[config.mk]
export PLATFORM = ihp-sg13g2
export DESIGN_NAME = fmdll_frame_counter_flat
export DESIGN_NICKNAME = d
export VERILOG_FILES = /design/src/rtl/fmdll_frame_counter_if.sv /design/src/rtl/fmdll_frame_counter.sv /design/src/flat_wrapper.sv
export SDC_FILE = /design/constraint.sdc
export NUM_CORES = 1
export LEC_CHECK = 0
export BUFFER_PORTS_ARGS = -buffer_cell sg13g2_buf_2
export CAP_MARGIN = 20
export CELL_PAD_IN_SITES_DETAIL_PLACEMENT = 1
export CELL_PAD_IN_SITES_GLOBAL_PLACEMENT = 2
export CORE_MARGIN = 20
export CORE_UTILIZATION = 34
export DETAILED_ROUTE_END_ITERATION = 10
export HOLD_SLACK_MARGIN = 0.1
export PLACE_DENSITY_LB_ADDON = 0.1
export SLEW_MARGIN = 20
export SYNTH_ARGS = -nofsm -noshare
export SYNTH_HDL_FRONTEND = slang
export SYNTH_SLANG_ARGS = --single-unit
[constraint.sdc]
create_clock -name clk_out -period 1.4 [get_ports clk_out]
set_input_delay 0.28 -clock clk_out [delete_from_list [all_inputs] [get_ports clk_out]]
set_output_delay 0.28 -clock clk_out [all_outputs]
set_load 0.1 [all_outputs]
[src/rtl/fmdll_frame_counter_if.sv]
// Bus between the FMDLL frame counter and its user (select logic / config).
// The master drives the reference clock sample, enable and the N/M config;
// the slave (the counter) returns the counters, divider strobes and lock status.
interface fmdll_frame_counter_if #(
  parameter int N_W = 4,
  parameter int M_W = 2
);
  logic           clk_ext;
  logic           en;
  logic [N_W-1:0] N;
  logic [M_W-1:0] M;
  logic [N_W-1:0] N_counter;
  logic [M_W-1:0] M_counter;
  logic           DIV_N;
  logic           DIV_M;
  logic           locked;
  logic           phase_err;

  modport master (
    output clk_ext, en, N, M,
    input  N_counter, M_counter, DIV_N, DIV_M, locked, phase_err
  );

  modport slave (
    input  clk_ext, en, N, M,
    output N_counter, M_counter, DIV_N, DIV_M, locked, phase_err
  );
endinterface

[src/rtl/fmdll_frame_counter.sv]
// Cycle/frame counter running on the FMDLL output clock. Counts N cycles per
// sub-frame and M sub-frames per frame, aligns frame start to rising edges of
// the synchronised reference clock and reports lock / phase errors.
module fmdll_frame_counter #(
  parameter int N_W         = 4,
  parameter int M_W         = 2,
  parameter int SYNC_STAGES = 2,
  parameter int LOCK_FRAMES = 2
) (
  input  logic                  clk_out,
  input  logic                  rst_n,
  fmdll_frame_counter_if.slave  bus
);
  localparam int LC_W = $clog2(LOCK_FRAMES + 1);

  typedef enum logic {IDLE, RUN} state_t;

  state_t                 state_reg, state_next;
  logic [N_W-1:0]         n_cnt_reg, n_cnt_next;
  logic [M_W-1:0]         m_cnt_reg, m_cnt_next;
  logic [N_W-1:0]         n_s_reg, n_s_next;
  logic [M_W-1:0]         m_s_reg, m_s_next;
  logic [LC_W-1:0]        lock_cnt_reg, lock_cnt_next;
  logic                   locked_reg, locked_next;
  logic                   phase_err_reg, phase_err_next;
  logic                   div_n_reg, div_n_next;
  logic                   div_m_reg, div_m_next;
  logic [SYNC_STAGES-1:0] sync_reg;
  logic                   ext_prev_reg;

  logic                   ext_rise;
  logic                   boundary;
  logic                   realign;
  logic                   frame_start;
  logic [N_W-1:0]         n_load;
  logic [M_W-1:0]         m_load;

  // A programmed value of 0 means "one" so a sub-frame / frame is never empty.
  assign n_load   = (bus.N == '0) ? N_W'(1) : bus.N;
  assign m_load   = (bus.M == '0) ? M_W'(1) : bus.M;

  // Rising edge of the reference clock, seen after the synchroniser.
  assign ext_rise = sync_reg[SYNC_STAGES-1] & ~ext_prev_reg;

  // Natural frame boundary: last cycle of the last sub-frame.
  assign boundary = (n_cnt_reg == n_s_reg) && (m_cnt_reg == m_s_reg);

  // clk_ext synchroniser chain plus edge-detect history flop.
  always_ff @(posedge clk_out or negedge rst_n) begin
    if (!rst_n) begin
      sync_reg     <= '0;
      ext_prev_reg <= 1'b0;
    end else begin
      if (SYNC_STAGES > 1) begin
        sync_reg <= {sync_reg[SYNC_STAGES-2:0], bus.clk_ext};
      end else begin
        sync_reg <= SYNC_STAGES'(bus.clk_ext);
      end
      ext_prev_reg <= sync_reg[SYNC_STAGES-1];
    end
  end

  // State, counters, shadow config and registered outputs.
  always_ff @(posedge clk_out or negedge rst_n) begin
    if (!rst_n) begin
      state_reg     <= IDLE;
      n_cnt_reg     <= '0;
      m_cnt_reg     <= '0;
      n_s_reg       <= N_W'(1);
      m_s_reg       <= M_W'(1);
      lock_cnt_reg  <= '0;
      locked_reg    <= 1'b0;
      phase_err_reg <= 1'b0;
      div_n_reg     <= 1'b0;
      div_m_reg     <= 1'b0;
    end else begin
      state_reg     <= state_next;
      n_cnt_reg     <= n_cnt_next;
      m_cnt_reg     <= m_cnt_next;
      n_s_reg       <= n_s_next;
      m_s_reg       <= m_s_next;
      lock_cnt_reg  <= lock_cnt_next;
      locked_reg    <= locked_next;
      phase_err_reg <= phase_err_next;
      div_n_reg     <= div_n_next;
      div_m_reg     <= div_m_next;
    end
  end

  // Next-state: counting, alignment/lock tracking and divider strobes.
  always_comb begin
    state_next     = state_reg;
    n_cnt_next     = n_cnt_reg;
    m_cnt_next     = m_cnt_reg;
    n_s_next       = n_s_reg;
    m_s_next       = m_s_reg;
    lock_cnt_next  = lock_cnt_reg;
    locked_next    = locked_reg;
    phase_err_next = 1'b0;
    realign        = 1'b0;
    frame_start    = 1'b0;

    case (state_reg)
      IDLE: begin
        n_cnt_next    = '0;
        m_cnt_next    = '0;
        lock_cnt_next = '0;
        locked_next   = 1'b0;
        if (bus.en) begin
          state_next  = RUN;
          frame_start = 1'b1;
        end
      end
      RUN: begin
        if (!bus.en) begin
          // Disable wins over any alignment event in the same cycle.
          state_next    = IDLE;
          n_cnt_next    = '0;
          m_cnt_next    = '0;
          lock_cnt_next = '0;
          locked_next   = 1'b0;
        end else begin
          if (!locked_reg) begin
            if (ext_rise) begin
              // Acquire: every reference edge restarts the frame; edges that
              // already land on a boundary count towards lock.
              realign = 1'b1;
              if (boundary) begin
                lock_cnt_next = lock_cnt_reg + LC_W'(1);
                if (lock_cnt_reg + LC_W'(1) == LC_W'(LOCK_FRAMES)) begin
                  locked_next = 1'b1;
                end
              end else begin
                lock_cnt_next = '0;
              end
            end else if (boundary) begin
              lock_cnt_next = '0;
            end
          end else if (ext_rise != boundary) begin
            // Lost alignment: flag it, drop lock and keep free-running.
            phase_err_next = 1'b1;
            locked_next    = 1'b0;
            lock_cnt_next  = '0;
          end

          if (realign || boundary) begin
            frame_start = 1'b1;
          end else if (n_cnt_reg == n_s_reg) begin
            n_cnt_next = N_W'(1);
            m_cnt_next = m_cnt_reg + M_W'(1);
          end else begin
            n_cnt_next = n_cnt_reg + N_W'(1);
          end
        end
      end
      default: begin
        state_next = IDLE;
      end
    endcase

    // New frame: restart counters and pick up the current N/M.
    if (frame_start) begin
      n_cnt_next = N_W'(1);
      m_cnt_next = M_W'(1);
      n_s_next   = n_load;
      m_s_next   = m_load;
    end

    div_n_next = (state_next == RUN) && (n_cnt_next == n_s_next);
    div_m_next = div_n_next && (m_cnt_next == m_s_next);
  end

  assign bus.N_counter = n_cnt_reg;
  assign bus.M_counter = m_cnt_reg;
  assign bus.DIV_N     = div_n_reg;
  assign bus.DIV_M     = div_m_reg;
  assign bus.locked    = locked_reg;
  assign bus.phase_err = phase_err_reg;
endmodule
[src/flat_wrapper.sv]
// flat-port wrapper written by rule: the top's interface ports become plain ports
module fmdll_frame_counter_flat 
#(
  parameter int N_W         = 4,
  parameter int M_W         = 2,
  parameter int SYNC_STAGES = 2,
  parameter int LOCK_FRAMES = 2
)
  (clk_out, rst_n, bus_clk_ext, bus_en, bus_N, bus_M, bus_N_counter, bus_M_counter, bus_DIV_N, bus_DIV_M, bus_locked, bus_phase_err);
  fmdll_frame_counter_if #(.N_W(N_W), .M_W(M_W)) bus_i ();
  input  logic clk_out;
  input  logic rst_n;
  input wire logic [$bits(bus_i.clk_ext)-1:0] bus_clk_ext;
  input wire logic [$bits(bus_i.en)-1:0] bus_en;
  input wire logic [$bits(bus_i.N)-1:0] bus_N;
  input wire logic [$bits(bus_i.M)-1:0] bus_M;
  output wire logic [$bits(bus_i.N_counter)-1:0] bus_N_counter;
  output wire logic [$bits(bus_i.M_counter)-1:0] bus_M_counter;
  output wire logic [$bits(bus_i.DIV_N)-1:0] bus_DIV_N;
  output wire logic [$bits(bus_i.DIV_M)-1:0] bus_DIV_M;
  output wire logic [$bits(bus_i.locked)-1:0] bus_locked;
  output wire logic [$bits(bus_i.phase_err)-1:0] bus_phase_err;
  assign bus_i.clk_ext = bus_clk_ext;
  assign bus_i.en = bus_en;
  assign bus_i.N = bus_N;
  assign bus_i.M = bus_M;
  assign bus_N_counter = bus_i.N_counter;
  assign bus_M_counter = bus_i.M_counter;
  assign bus_DIV_N = bus_i.DIV_N;
  assign bus_DIV_M = bus_i.DIV_M;
  assign bus_locked = bus_i.locked;
  assign bus_phase_err = bus_i.phase_err;
  fmdll_frame_counter #(.N_W(N_W), .M_W(M_W), .SYNC_STAGES(SYNC_STAGES), .LOCK_FRAMES(LOCK_FRAMES)) u_core (.clk_out(clk_out), .rst_n(rst_n), .bus(bus_i));
endmodule
[ihp-sg13g2_excerpts/config.mk]
# Excerpt of ihp-sg13g2/config.mk
# A value set with ?= is a default, which the design's own settings replace.
export DONT_USE_CELLS += \
sg13g2_lgcp_1 \
sg13g2_sighold \
sg13g2_slgcp_1 \
sg13g2_dfrbp_2
export IO_PLACER_V ?= Metal2
export IO_PLACER_H ?= Metal3
export MIN_ROUTING_LAYER    ?= Metal2
export MAX_ROUTING_LAYER    ?= Metal5
[ihp-sg13g2_excerpts/tech.lef]
# Excerpt of ihp-sg13g2/lef/sg13g2_tech.lef
LAYER Metal2
  TYPE ROUTING ;
  DIRECTION VERTICAL ;
  PITCH 0.48 ;
  WIDTH 0.20 ;
END Metal2
LAYER Metal3
  TYPE ROUTING ;
  DIRECTION HORIZONTAL ;
  PITCH 0.42 ;
  WIDTH 0.20 ;
END Metal3
LAYER Metal4
  TYPE ROUTING ;
  DIRECTION VERTICAL ;
  PITCH 0.48 ;
  WIDTH 0.20 ;
END Metal4
LAYER Metal5
  TYPE ROUTING ;
  DIRECTION HORIZONTAL ;
  PITCH 0.42 ;
  WIDTH 0.20 ;
END Metal5
# Excerpt of ihp-sg13g2/lef/sg13g2_stdcell.lef
SITE CoreSite
  CLASS CORE ;
  SIZE 0.48 BY 3.78 ;
END CoreSite
[ihp-sg13g2_excerpts/setRC.tcl]
# Excerpt of ihp-sg13g2/setRC.tcl
# Resistance in kohm and capacitance in pF, per um of wire. Final timing uses extracted values instead.
set_layer_rc -layer Metal2 -resistance 2.53519E-03 -capacitance 1.69121E-04
set_layer_rc -layer Metal3 -resistance 1.54329E-03 -capacitance 1.82832E-04
set_layer_rc -layer Metal4 -resistance 6.31424E-04 -capacitance 1.66454E-04
set_layer_rc -layer Metal5 -resistance 6.84051E-04 -capacitance 8.57431E-05
set_wire_rc -signal -resistance 2.07259E-03 -capacitance 1.73072E-04
set_wire_rc -clock -resistance 2.48603E-03 -capacitance 1.44812E-04
[ihp-sg13g2_excerpts/cells.lib]
/* Parts of the Liberty data used for synthesis and timing (excerpt, values as in the source).
   Cells: for some kinds of gate, the type with the most total area after synthesis (run 1). It also
   covers part of the worst setup path after layout (run 1). Some of that path's arcs have their
   delay table, with only the index points near the path's slews and loads. Where several tables fit
   an arc's edges, the slowest sets its delay; tables that set no delay on this path are left out.
   The other tables are samples, cut to their first index points. Other cells, attributes and tables
   are omitted. */
/* ihp-sg13g2/lib/sg13g2_stdcell_typ_1p20V_25C.lib */
library (sg13g2_stdcell_typ_1p20V_25C) {
  delay_model : table_lookup;
  capacitive_load_unit (1,pf);
  leakage_power_unit : "1pW";
  time_unit : "1ns";
  voltage_unit : "1V";
  nom_temperature : 25;
  nom_voltage : 1.2;
  operating_conditions (sg13g2_stdcell_typ_1p20V_25C) {
    process : 1;
    temperature : 25;
    voltage : 1.2;
  }
  power_lut_template (POWER_7x7ds1) {
    variable_1 : input_transition_time;
    variable_2 : total_output_net_capacitance;
  }
  lu_table_template (TIMING_DELAY_7x7ds1) {
    variable_1 : input_net_transition;
    variable_2 : total_output_net_capacitance;
  }
  power_lut_template (passive_POWER_7x1ds1) {
    variable_1 : input_transition_time;
  }
  cell (sg13g2_a21o_2) {
    area : 14.5152;
    pin (X) {
      direction : "output";
      function : "((A1*A2)+B1)";
      timing () {
        related_pin : "A1";
        timing_sense : positive_unate;
        timing_type : combinational;
        when : "!B1";
        cell_rise (TIMING_DELAY_7x7ds1) {
          index_1 ("0.0186, 0.0966, 0.174");
          index_2 ("0.001, 0.0468");
          values ( \
            "0.086373, 0.163742", \
            "0.124011, 0.201969", \
            "0.15128, 0.230672" \
          );
        }
      }
    }
    pin (A1) {
      direction : "input";
      capacitance : 0.00289873;
    }
    pin (A2) {
      direction : "input";
      capacitance : 0.00289238;
    }
    pin (B1) {
      direction : "input";
      capacitance : 0.00274853;
    }
  }
  cell (sg13g2_and4_1) {
    area : 14.5152;
    pin (X) {
      direction : "output";
      function : "(A*B*C*D)";
      timing () {
        related_pin : "D";
        timing_sense : positive_unate;
        timing_type : combinational;
        cell_rise (TIMING_DELAY_7x7ds1) {
          index_1 ("0.0186, 0.0966, 0.174, 0.3294");
          index_2 ("0.001, 0.0234, 0.039");
          values ( \
            "0.139669, 0.222515, 0.268042", \
            "0.167619, 0.250848, 0.296248", \
            "0.188147, 0.272422, 0.317811", \
            "0.219707, 0.306693, 0.352879" \
          );
        }
      }
    }
    pin (A) {
      direction : "input";
      capacitance : 0.00236977;
    }
    pin (B) {
      direction : "input";
      capacitance : 0.00249579;
    }
    pin (C) {
      direction : "input";
      capacitance : 0.00249119;
    }
    pin (D) {
      direction : "input";
      capacitance : 0.00249915;
    }
  }
  cell (sg13g2_dfrbpq_1) {
    area : 48.9888;
    cell_leakage_power : 510.516;
    pin (Q) {
      direction : "output";
      function : "IQ";
    }
    pin (CLK) {
      direction : "input";
      capacitance : 0.00276968;
      internal_power () {
        rise_power (passive_POWER_7x1ds1) {
          index_1 ("0.0186, 0.0966");
          values ( \
            "0.0110468, 0.0106605" \
          );
        }
      }
    }
    pin (D) {
      direction : "input";
      capacitance : 0.00141962;
    }
    pin (RESET_B) {
      direction : "input";
      capacitance : 0.00508666;
    }
    ff (IQ,IQN) {
      clear : "RESET_B'";
      clocked_on : "CLK";
      next_state : "D";
    }
  }
  cell (sg13g2_dfrbpq_2) {
    area : 50.8032;
    pin (Q) {
      direction : "output";
      function : "IQ";
      timing () {
        related_pin : "CLK";
        timing_sense : non_unate;
        timing_type : rising_edge;
        cell_rise (TIMING_DELAY_7x7ds1) {
          index_1 ("0.0186, 0.0966, 0.174");
          index_2 ("0.001, 0.0468");
          values ( \
            "0.167479, 0.239245", \
            "0.205028, 0.276785", \
            "0.230715, 0.302456" \
          );
        }
      }
    }
    pin (CLK) {
      direction : "input";
      capacitance : 0.00277906;
    }
    pin (D) {
      direction : "input";
      capacitance : 0.00142328;
    }
    pin (RESET_B) {
      direction : "input";
      capacitance : 0.00513072;
    }
    ff (IQ,IQN) {
      clear : "RESET_B'";
      clocked_on : "CLK";
      next_state : "D";
    }
  }
  cell (sg13g2_mux2_2) {
    area : 19.9584;
    pin (X) {
      direction : "output";
      function : "(!S*A0)+(S*A1)";
      timing () {
        related_pin : "S";
        timing_sense : negative_unate;
        timing_type : combinational;
        when : "(A0 * !A1)";
        cell_fall (TIMING_DELAY_7x7ds1) {
          index_1 ("0.0186, 0.0966");
          index_2 ("0.001, 0.0468");
          values ( \
            "0.15996, 0.238554", \
            "0.193317, 0.272163" \
          );
        }
      }
    }
    pin (A0) {
      direction : "input";
      capacitance : 0.00277208;
    }
    pin (A1) {
      direction : "input";
      capacitance : 0.00287527;
    }
    pin (S) {
      direction : "input";
      capacitance : 0.00504218;
    }
  }
  cell (sg13g2_nand4_1) {
    area : 10.8864;
    cell_leakage_power : 91.5718;
    pin (Y) {
      direction : "output";
      function : "!(A*B*C*D)";
    }
    pin (A) {
      direction : "input";
      capacitance : 0.00287103;
    }
    pin (B) {
      direction : "input";
      capacitance : 0.00301034;
    }
    pin (C) {
      direction : "input";
      capacitance : 0.00302907;
    }
    pin (D) {
      direction : "input";
      capacitance : 0.00299934;
    }
  }
  cell (sg13g2_nor4_1) {
    area : 10.8864;
    pin (Y) {
      direction : "output";
      function : "!(A+B+C+D)";
      timing () {
        related_pin : "A";
        timing_sense : negative_unate;
        timing_type : combinational;
        cell_rise (TIMING_DELAY_7x7ds1) {
          index_1 ("0.0186, 0.0966, 0.174");
          index_2 ("0.001, 0.0234");
          values ( \
            "0.11587, 0.382602", \
            "0.141161, 0.408673", \
            "0.158012, 0.427982" \
          );
        }
      }
    }
    pin (A) {
      direction : "input";
      capacitance : 0.00298675;
    }
    pin (B) {
      direction : "input";
      capacitance : 0.003003;
    }
    pin (C) {
      direction : "input";
      capacitance : 0.00297233;
    }
    pin (D) {
      direction : "input";
      capacitance : 0.00283259;
    }
  }
  cell (sg13g2_xnor2_1) {
    area : 14.5152;
    cell_leakage_power : 194.767;
    pin (Y) {
      direction : "output";
      function : "!(A^B)";
      internal_power () {
        related_pin : "B";
        rise_power (POWER_7x7ds1) {
          index_1 ("0.0186, 0.0966, 0.174");
          index_2 ("0.001, 0.0234, 0.039");
          values ( \
            "0.00795466, 0.0079216, 0.00774113", \
            "0.00761747, 0.00777512, 0.00773681", \
            "0.00762305, 0.00778906, 0.00773407" \
          );
        }
      }
    }
    pin (A) {
      direction : "input";
      capacitance : 0.00562179;
    }
    pin (B) {
      direction : "input";
      capacitance : 0.00508831;
    }
  }
  cell (sg13g2_xor2_1) {
    area : 14.5152;
    pin (X) {
      direction : "output";
      function : "(A^B)";
      timing () {
        related_pin : "A";
        timing_sense : positive_unate;
        timing_type : combinational;
        when : "!B";
        cell_fall (TIMING_DELAY_7x7ds1) {
          index_1 ("0.0186, 0.0966");
          index_2 ("0.001, 0.0234");
          values ( \
            "0.0876569, 0.14919", \
            "0.116582, 0.179129" \
          );
        }
      }
    }
    pin (A) {
      direction : "input";
      capacitance : 0.00574527;
    }
    pin (B) {
      direction : "input";
      capacitance : 0.00513561;
    }
  }
}
# ---- Word-level counts from Yosys, hierarchy flattened
# Index checks and enable logic that the tools add are counted.
dict set report word_totals {
  word_cells 73
  register_bits 22
  input_bits 10
}
dict set report classes {
  n_eq_ne 8
  bitwise_logic 3
  reduce_logical 7
  addsub 3
  n_mux 40
}
# operator n
set ops {}
lappend ops {{2-bit 2-to-1 mux} 12}
lappend ops {{4-bit 2-to-1 mux} 6}
lappend ops {{1-bit 2-to-1 mux} 17}
lappend ops {{4-bit equality test} 2}
lappend ops {{2-bit one-hot mux with 2 select lines} 2}
lappend ops {{4-bit one-hot mux with 2 select lines} 1}
lappend ops {{5-bit != test, second input constant} 1}
lappend ops {{2-bit by 1-bit adder with 2-bit output, second input constant} 2}
lappend ops {{4-bit by 1-bit adder with 4-bit output, second input constant} 1}
lappend ops {{2-bit equality test} 2}
lappend ops {{4-bit zero test} 1}
lappend ops {{4-bit != test, second input constant} 1}
lappend ops {{1-bit one-hot mux with 2 select lines} 2}
lappend ops {{1-bit logical AND} 3}
lappend ops {{2-bit equality test, second input constant} 1}
lappend ops {{2-bit zero test} 1}
lappend ops {{1-bit inverter} 2}
lappend ops {{2-bit AND reduction} 1}
lappend ops {{1-bit bitwise AND} 1}
lappend ops {{1-bit logical OR} 1}
lappend ops {{1-bit != test} 1}

# ---- Depth between registers and ports, before layout
# Gate-level depths: netlist (run 1).
dict set report depth {
  ltp_word 14
  mapped_depth 9
  ltp_nobuf 7
}

# ---- Worst setup path before layout (run 1)
# Ideal clock, no wire load.
dict set report synth_path {
  kind {flip-flop to flip-flop}
  start {reg u_core.n_cnt_reg[0], in the netlist u_core.bus.N_counter[0]}
  end {reg u_core.div_m_reg, in the netlist u_core.bus.DIV_M}
  required_ps 1261
  t_arrival_ps 1688
  path_stages_with_launch 10
  setup_time_ps 139
  setup_slack_ps -427
  synth_period_minus_slack_ps 1827
  cell_sequence {dfrbpq_1 xor2_1 and4_1 buf_8 and2_2 buf_8 a21o_2 mux2_2 xor2_1 nor4_1}
}
# item line
set synth_lines {}
lappend synth_lines {{start: declaration} fmdll_frame_counter.sv:19} ;# logic [N_W-1:0] n_cnt_reg, n_cnt_next;
lappend synth_lines {{start signal: assignment} fmdll_frame_counter.sv:78} ;# n_cnt_reg <= n_cnt_next;
lappend synth_lines {{4-bit equality test} fmdll_frame_counter.sv:46} ;# assign boundary = (n_cnt_reg == n_s_reg) && (m_cnt_reg == m_s_reg);
lappend synth_lines {{1-bit logical AND} fmdll_frame_counter.sv:46}
lappend synth_lines {{1-bit logical OR} fmdll_frame_counter.sv:146} ;# if (realign || boundary) begin
lappend synth_lines {{1-bit 2-to-1 mux} fmdll_frame_counter.sv:146}
lappend synth_lines {{1-bit 2-to-1 mux} fmdll_frame_counter.sv:115} ;# if (!bus.en) begin
lappend synth_lines {{1-bit one-hot mux with 2 select lines} fmdll_frame_counter.sv:103} ;# case (state_reg)
lappend synth_lines {{2-bit 2-to-1 mux} fmdll_frame_counter.sv:162} ;# if (frame_start) begin
lappend synth_lines {{named net u_core.m_s_next[1]} fmdll_frame_counter.sv:22} ;# logic [M_W-1:0] m_s_reg, m_s_next;
lappend synth_lines {{2-bit equality test} fmdll_frame_counter.sv:170} ;# div_m_next = div_n_next && (m_cnt_next == m_s_next);
lappend synth_lines {{1-bit logical AND} fmdll_frame_counter.sv:170}
lappend synth_lines {{named net u_core.div_m_next} fmdll_frame_counter.sv:27} ;# logic div_m_reg, div_m_next;
lappend synth_lines {{end signal: assignment} fmdll_frame_counter.sv:86} ;# div_m_reg <= div_m_next;
lappend synth_lines {{end: declaration} fmdll_frame_counter.sv:27}
# The timed path passes the listed nets, and every way through them passes these cells.
# A chain may end at the register's enable or synchronous reset.

# ---- Worst setup path in the final report (run 1)
dict set report layout_path {
  start {reg u_core.n_cnt_reg[0], in the netlist u_core.bus.N_counter[0]}
  end {reg u_core.div_m_reg, in the netlist u_core.bus.DIV_M}
}
dict set report layout_via {
  elab_chain_len 10
}
# item line
set layout_lines {}
lappend layout_lines {{branches (longest 9 deep; another with 4-bit by 1-bit adder with 4-bit output)} n/a}
lappend layout_lines {{1-bit logical AND *} fmdll_frame_counter.sv:170}
lappend layout_lines {{named net u_core.div_m_next} fmdll_frame_counter.sv:27}
# Mark *: on every way through the listed nets, which the timed path passes.

# ---- The excerpt's cells in the synthesized netlist (run 1)
# cell_type n total_area_um2
set synth_cells_by_type {}
lappend synth_cells_by_type {dfrbpq_1 22 1077.8}
lappend synth_cells_by_type {xnor2_1 10 145.2}
lappend synth_cells_by_type {nand4_1 8 87.1}
lappend synth_cells_by_type {mux2_2 4 79.8}
lappend synth_cells_by_type {xor2_1 4 58.1}
lappend synth_cells_by_type {a21o_2 1 14.5}
lappend synth_cells_by_type {and4_1 1 14.5}
lappend synth_cells_by_type {nor4_1 1 10.9}
lappend synth_cells_by_type {{types not in the excerpt (22)} 74 732.9}
lappend synth_cells_by_type {{all cells} 125 2220.8}

# ---- Slew, load and delay along the final worst setup path (run 1)
# Extracted parasitics: loads include the wires, and delays are computed at the effective capacitance, not at the whole load.
dict set report layout_path_start {
  kind {flip-flop to flip-flop}
  launch_clock_arrival_ns 0.1939
}
# cell_type pins edge_in_out input_wire_delay_ns input_transition_ns load_pF arc_delay_ns out_arrival_ns
set layout_path_arcs {}
lappend layout_path_arcs {dfrbpq_2 CLK->Q rise->rise 0.0000 0.0487 0.0114 0.1982 0.3920}
lappend layout_path_arcs {xor2_1 A->X rise->rise 0.0001 0.0371 0.0101 0.1346 0.5268}
lappend layout_path_arcs {and4_1 D->X rise->rise 0.0001 0.1076 0.0118 0.2107 0.7376}
lappend layout_path_arcs {and2_2 A->X rise->rise 0.0002 0.0713 0.0073 0.1173 0.8551}
lappend layout_path_arcs {a21o_2 A1->X rise->rise 0.0000 0.0348 0.0262 0.1366 0.9918}
lappend layout_path_arcs {mux2_2 S->X rise->fall 0.0004 0.0685 0.0086 0.1943 1.1865}
lappend layout_path_arcs {xor2_1 A->X fall->fall 0.0001 0.0441 0.0042 0.1060 1.2926}
lappend layout_path_arcs {nor4_1 A->Y fall->rise 0.0000 0.0668 0.0023 0.1471 1.4396}
dict set report layout_path_end {
  t_arrival_ns 1.4397
  required_ns 1.4548
  setup_slack_ns 0.0151
}

==> results of run 1 <==
power groups by stage:
stage	logic [mW]	clock network [mW]	registers (mW)
floorplan	0.149	0	0.955
global placement	0.230	0	0.926
detailed placement	0.229	0	0.928
CTS	0.233	0.306	0.917
global route	0.258	0.330	0.920
finish	0.237	0.295	0.918
what timing repair did:
action,4_1_cts,5_1_grt
setup buffers,0,2
gates resized for setup,2,4
pin swaps,0,7
setup endpoints to repair,1,3
layer usage:
metal	global-route usage	wire (um)	up-vias
Metal5	0	0	-
Metal4	0	28	0
Metal3	0.0728	2030	6
Metal2	0.106	2290	474
Metal1	-	-	551
per-stage QoR:
step | instances | utilization | hold slack (ns)
floorplan | 125 | - | 0.184
global placement | 166 | 0.407 | 0.184
detailed placement | 166 | 0.407 | 0.185
CTS | 174 | 0.424 | 0.166
global route | 176 | 0.428 | 0.158
finish | 176 | 0.428 | 0.172
logic make-up (layout without fill, tap and decap cells):
family	after synthesis	in the layout	share of synthesized area
multiplexers	5	5	0.0441
AO/OA/AOI/OAI	20	20	0.0898
AND/OR/NAND/NOR	51	51	0.215
buffers and inverters	13	64	0.0743
XOR/XNOR	14	14	0.0915
flip-flops	22	22	0.485
area by class of cell:
type / count / area [um^2]
fill: 452 / 3490
sequential: 22 / 1090
multi-input combinational: 90 / 998
timing repair buffer: 47 / 379
clock buffer: 6 / 79.8
inverter: 9 / 49.0
clock inverter: 2 / 10.9
cells in the mapped netlist, drive strengths merged:
cell / count / share of area
dfrbpq: 22 / 0.49
nor2: 10 / 0.033
xnor2: 10 / 0.065
inv: 9 / 0.022
o21ai: 9 / 0.037
nand3: 8 / 0.033
nand4: 8 / 0.039
nand2: 7 / 0.023
a21oi: 6 / 0.025
mux2: 5 / 0.044
buf: 4 / 0.052
nor2b: 4 / 0.018
xor2: 4 / 0.026
and2: 3 / 0.013
nor3: 3 / 0.012
a21o: 2 / 0.012
a22oi: 2 / 0.0098
nand2b: 2 / 0.0082
a221oi: 1 / 0.0065
and4: 1 / 0.0065
nand3b: 1 / 0.0057
nor4: 1 / 0.0049
or2: 1 / 0.0049
or3: 1 / 0.0065
or4: 1 / 0.0074
worst max path at each step:
stage	end	slack (ns)	cells past startpoint
after floorplan	u_core.bus.DIV_M	-0.19	9
after global placement	u_core.bus.DIV_M	-0.01	8
after detailed placement	u_core.bus.DIV_M	-0.02	8
after CTS	u_core.bus.DIV_M	0.02	8
after global routing	u_core.bus.DIV_M	-0.07	7
final	u_core.bus.DIV_M	0.02	7
placed cells by master, fill, tap and decap left out, drive strengths merged, types with 2 or more instances in the layout:
cell type and instances:
buf 53, dfrbpq 22, inv 11, xnor2 10
nor2 10, o21ai 9, nand4 8, nand3 8
nand2 7, a21oi 6, mux2 5, xor2 4
nor2b 4, and2 3, nor3 3, nand2b 2
a22oi 2, a21o 2
==> impl_metrics.py, run 1 <==
metrics = {
    "status": {
        "status": "complete, no violations",
    },
    "min_path": {
        "hp-class": "in -> reg",
        "hold_path_end": "u_core.sync_reg[0]",
        "min_from": "bus_clk_ext",
        "min_path_cells": 1,
    },
    "place": {
        "io_buffers": 19,
        "dpl-instance-area_mm2": 0.00248,
        "place_ws_ns": -0.0245,
        "routabilityCongestion": 0.483,
        "hpwlAfterDp_mm": 3.49,
    },
    "timing": {
        "setup_tns_ns": 0,
        "maxSlewHeadroom": 0.871,
        "fin_crit_sh": 0.989,
        "fin_crit_ns": 1.38,
        "worst_slack_ns": 0.0151,
        "final_max_slew_viol_count": 0,
        "worst_slew_pin_slew_ns": 0.324,
        "skew_ns": 0.00449,
        "drv_fanout": 0,
        "hold_viol_final": 0,
        "fmax_mhz": 722,
        "finalSetupViolCount": 0,
        "rsz0062_at_grt": "true",
    },
    "logic_synthesis": {
        "synthCells": 125,
        "ys_types": 30,
        "syn_area_per_cell_um2": 17.8,
        "synth-seq-cells": 22,
        "yosysSeqAreaShare": 0.485,
        "synth_area_mm2": 0.00222,
        "synthesis.nets": 135,
        "ys_warn_count": 1,
    },
    "worst_setup_path": {
        "worstPathRequired_ns": 1.45,
        "cpMaxStageDelayCell": "and4_1",
        "start_kind": "flip-flop",
        "max_stage_delay_ns": 0.21,
        "critical_path.startpoint": "u_core.bus.N_counter[0]",
        "cp_common_cell": "xor2_1",
        "r2r_cells": 7,
        "arrival_ns": 1.44,
        "cp_cell_sequence": "xor2_1, and4_1, and2_2, a21o_2, mux2_2, xor2_1, nor4_1",
        "r2r-start": "u_core.bus.N_counter[0]",
        "crit_fanout": 4,
        "timing.rr.end": "u_core.bus.DIV_M",
        "path_delay_family": "simple AND/OR/NAND/NOR gates",
        "cp-end-kind": "flip-flop",
        "critical_path_class": "reg -> reg",
        "timing.critical_path.buf_inv": 0,
        "ff2ff_setup_slack_ns": 0.02,
    },
    "clocking": {
        "cts.sinks": 22,
        "htree_levels": 2,
        "cts_made_buffers": 5,
        "clk_latency_ns": 0.19,
        "cts_buffer_depth": 2,
        "cts_tree": "done",
        "path_clk_slew_ns": 0.05,
        "cts_root_buf": "buf_4",
        "holdBufCountCts": 0,
    },
    "floorplanning": {
        "die_area_mm2": 0.0146,
        "rows": 20,
        "core_area_mm2": 0.00610,
        "tap_cells": 0,
        "die_h_um": 121,
        "start_util": 0.364,
        "chipWidth_um": 121,
        "io_pins": 20,
    },
    "pwr": {
        "p_per_area_mw_per_mm2": 556,
        "p_switching_mw": 0.307,
        "switching_share": 0.212,
        "clkPwrFrac": 0.204,
        "comb_power_share": 0.163,
        "power_mw": 1.45,
        "vdd_drop_max_uv": 6710,
        "internal_power_mw": 1.14,
        "p_leak_nw": 211,
        "seq_power_share": 0.633,
    },
    "layout": {
        "antenna_cells": 0,
        "nNetsFinal": 185,
        "drive_above_1_share": 0.273,
        "syn_to_final_growth_pct": 17.5,
        "fin_area_mm2": 0.00261,
    },
    "route": {
        "first_pass_iters": 4,
        "drt-total-wl_mm": 4.35,
        "viasPerCell": 5.86,
        "antenna_left": 0,
        "post_drt_wl_per_cell_um": 24.7,
        "drc": 0,
        "initialDrtViolationCount": 32,
        "vias": 1031,
    },
    "global_route": {
        "grtUsageTotal": 0.0438,
        "grt_overflow_total": 0,
        "grt_pass1_wl_mm": 6.85,
        "grt_max_degree": 9,
        "grt_pass1_vias": 1113,
        "antenna_found_initial": 0,
    },
    "flow_run": {
        "cap_viol_max_count": 0,
    },
}
(Power assumes the default switching activity.)
==> run 2, diff against run 1 <==
--- a/config.mk
+++ b/config.mk
@@ -5,6 +5,7 @@
 export SDC_FILE = /design/constraint.sdc
 export NUM_CORES = 1
 export LEC_CHECK = 0
+export ABC_AREA = 0
 export BUFFER_PORTS_ARGS = -buffer_cell sg13g2_buf_2
 export CAP_MARGIN = 20
 export CELL_PAD_IN_SITES_DETAIL_PLACEMENT = 1
@@ -14,6 +15,7 @@
 export DETAILED_ROUTE_END_ITERATION = 10
 export HOLD_SLACK_MARGIN = 0.1
 export PLACE_DENSITY_LB_ADDON = 0.1
+export SETUP_SLACK_MARGIN = 0.5
 export SLEW_MARGIN = 20
 export SYNTH_ARGS = -nofsm -noshare
 export SYNTH_HDL_FRONTEND = slang
==> impl_metrics.py, run 2 (same netlist as run 1, synthesis figures left out) <==
metrics = {
    "status": {
        "status": "complete, no violations",
    },
    "timing": {
        "fin_crit_sh": 0.950,
        "finalSetupViolCount": 0,
        "drv_fanout": 0,
        "rsz0062_at_grt": "true",
        "skew_ns": 0.00414,
        "fin_crit_ns": 1.33,
        "final_max_slew_viol_count": 0,
        "worst_slew_pin_slew_ns": 0.300,
        "worst_slack_ns": 0.0698,
        "timing.hold.ws_ns": 0.172,
        "hold_viol_final": 0,
        "fmax_mhz": 752,
        "maxSlewHeadroom": 0.880,
    },
    "route": {
        "post_drt_wl_per_cell_um": 25.4,
        "antenna_left": 0,
        "drc": 0,
        "initialDrtViolationCount": 43,
        "first_pass_iters": 4,
        "viasPerCell": 5.80,
        "drt-total-wl_mm": 4.89,
        "vias": 1113,
    },
    "pwr": {
        "p_leak_nw": 190,
        "power_mw": 1.51,
        "vdd_drop_max_uv": 6410,
        "p_per_area_mw_per_mm2": 491,
    },
    "worst_setup_path": {
        "worstPathRequired_ns": 1.46,
        "cp-end-kind": "flip-flop",
        "r2r_cells": 7,
        "start_kind": "flip-flop",
        "arrival_ns": 1.39,
        "crit_fanout": 4,
        "critical_path_class": "reg -> reg",
        "timing.rr.end": "u_core.bus.DIV_M",
        "ff2ff_setup_slack_ns": 0.07,
        "r2r-start": "u_core.bus.N_counter[0]",
    },
    "floorplanning": {
        "chipWidth_um": 121,
        "die_area_mm2": 0.0146,
        "tap_cells": 0,
        "io_pins": 20,
        "start_util": 0.364,
        "rows": 20,
        "die_h_um": 121,
        "core_area_mm2": 0.00610,
    },
    "flow_run": {
        "cap_viol_max_count": 0,
    },
    "min_path": {
        "min_from": "bus_clk_ext",
        "hold_path_end": "u_core.sync_reg[0]",
        "hp-class": "in -> reg",
        "min_path_cells": 1,
    },
    "place": {
        "routabilityCongestion": 0.483,
        "dpl-instance-area_mm2": 0.00245,
        "place_ws_ns": -0.0764,
        "io_buffers": 19,
        "hpwlAfterDp_mm": 3.56,
    },
    "layout": {
        "fin_area_mm2": 0.00308,
        "final_common_cell": "buf_1",
        "antenna_cells": 0,
        "fillerInstances": 427,
        "nNetsFinal": 202,
        "syn_to_final_growth_pct": 38.6,
        "mostFrequentLayoutCells": "32 x buf_1, 17 x buf_2, 13 x dfrbpq_2",
        "drive_above_1_share": 0.406,
    },
    "clocking": {
        "cts_buffer_depth": 2,
        "cts.sinks": 22,
        "cts_root_buf": "buf_4",
        "path_clk_slew_ns": 0.04,
        "cts_made_buffers": 5,
        "holdBufCountCts": 0,
        "cts_tree": "done",
        "clk_latency_ns": 0.19,
        "htree_levels": 2,
    },
    "global_route": {
        "antenna_found_initial": 0,
        "grt_pass1_vias": 1206,
        "grtUsageTotal": 0.0479,
        "grt_pass1_wl_mm": 7.62,
        "grt_max_degree": 9,
        "grt_overflow_total": 0,
    },
}
## run 2: where the power goes
group | switching [mW] | total [mW] | internal [mW]
clock network | 0.143 | 0.279 | 0.136
logic | 0.160 | 0.309 | 0.149
registers | 0.0195 | 0.924 | 0.904
## run 2: metrics by stage
step | instances | util | TNS (ns)
final | 192 | 0.505 | 0
after global routing | 192 | 0.505 | -0.0287
after CTS | 182 | 0.464 | 0
after detailed placement | 159 | 0.401 | -0.0764
after global placement | 159 | 0.401 | -0.0472
after floorplan | 125 | - | -0.234
## run 2: repair_timing
action / 4_1_cts / 5_1_grt
setup endpoints to repair: 25 / 26
setup buffers: 16 / 10
pin swaps: 15 / 20
gates resized for setup: 35 / 24
## run 2: worst max path at each step
stage	slack [ns]	cells past startpoint	startpoint	endpoint
after floorplan	-0.19	9	u_core.bus.N_counter[2]	u_core.bus.DIV_M
after detailed placement	-0.08	7	u_core.n_s_reg[0]	u_core.bus.DIV_M
after global routing	-0.03	8	u_core.n_s_reg[0]	u_core.bus.DIV_M
after CTS	0.08	7	u_core.bus.N_counter[2]	u_core.bus.DIV_M
after global placement	-0.05	7	u_core.n_s_reg[0]	u_core.bus.DIV_M
final	0.07	7	u_core.bus.N_counter[0]	u_core.bus.DIV_M
## run 2: cell type report
| type | instances | area [um^2] | share of cell area |
|---|---|---|---|
| clock inverters | 2 | 10.9 | 0.00354 |
| flip-flops and latches | 22 | 1100 | 0.358 |
| inverters | 9 | 52.6 | 0.0171 |
| clock buffers | 5 | 72.6 | 0.0236 |
| repair buffers | 64 | 782 | 0.254 |
| multi-input cells | 90 | 1060 | 0.344 |
## run 2: routing by layer
| layer | up-vias | wire length [um] | GRT usage |
|---|---|---|---|
| Metal3 | 6 | 2040 | 0.0736 |
| Metal5 | - | 0 | 0 |
| Metal2 | 522 | 2830 | 0.124 |
| Metal1 | 585 | - | - |
| Metal4 | 0 | 11 | 0 |
## run 2: critical path, cell delays in order (launching register included)
cell      delay [ns]
dfrbpq_2        0.20
xor2_1          0.14
and4_1          0.18
and2_2          0.11
a21o_2          0.14
mux2_1          0.11
nand4_1         0.17
nor4_2          0.16
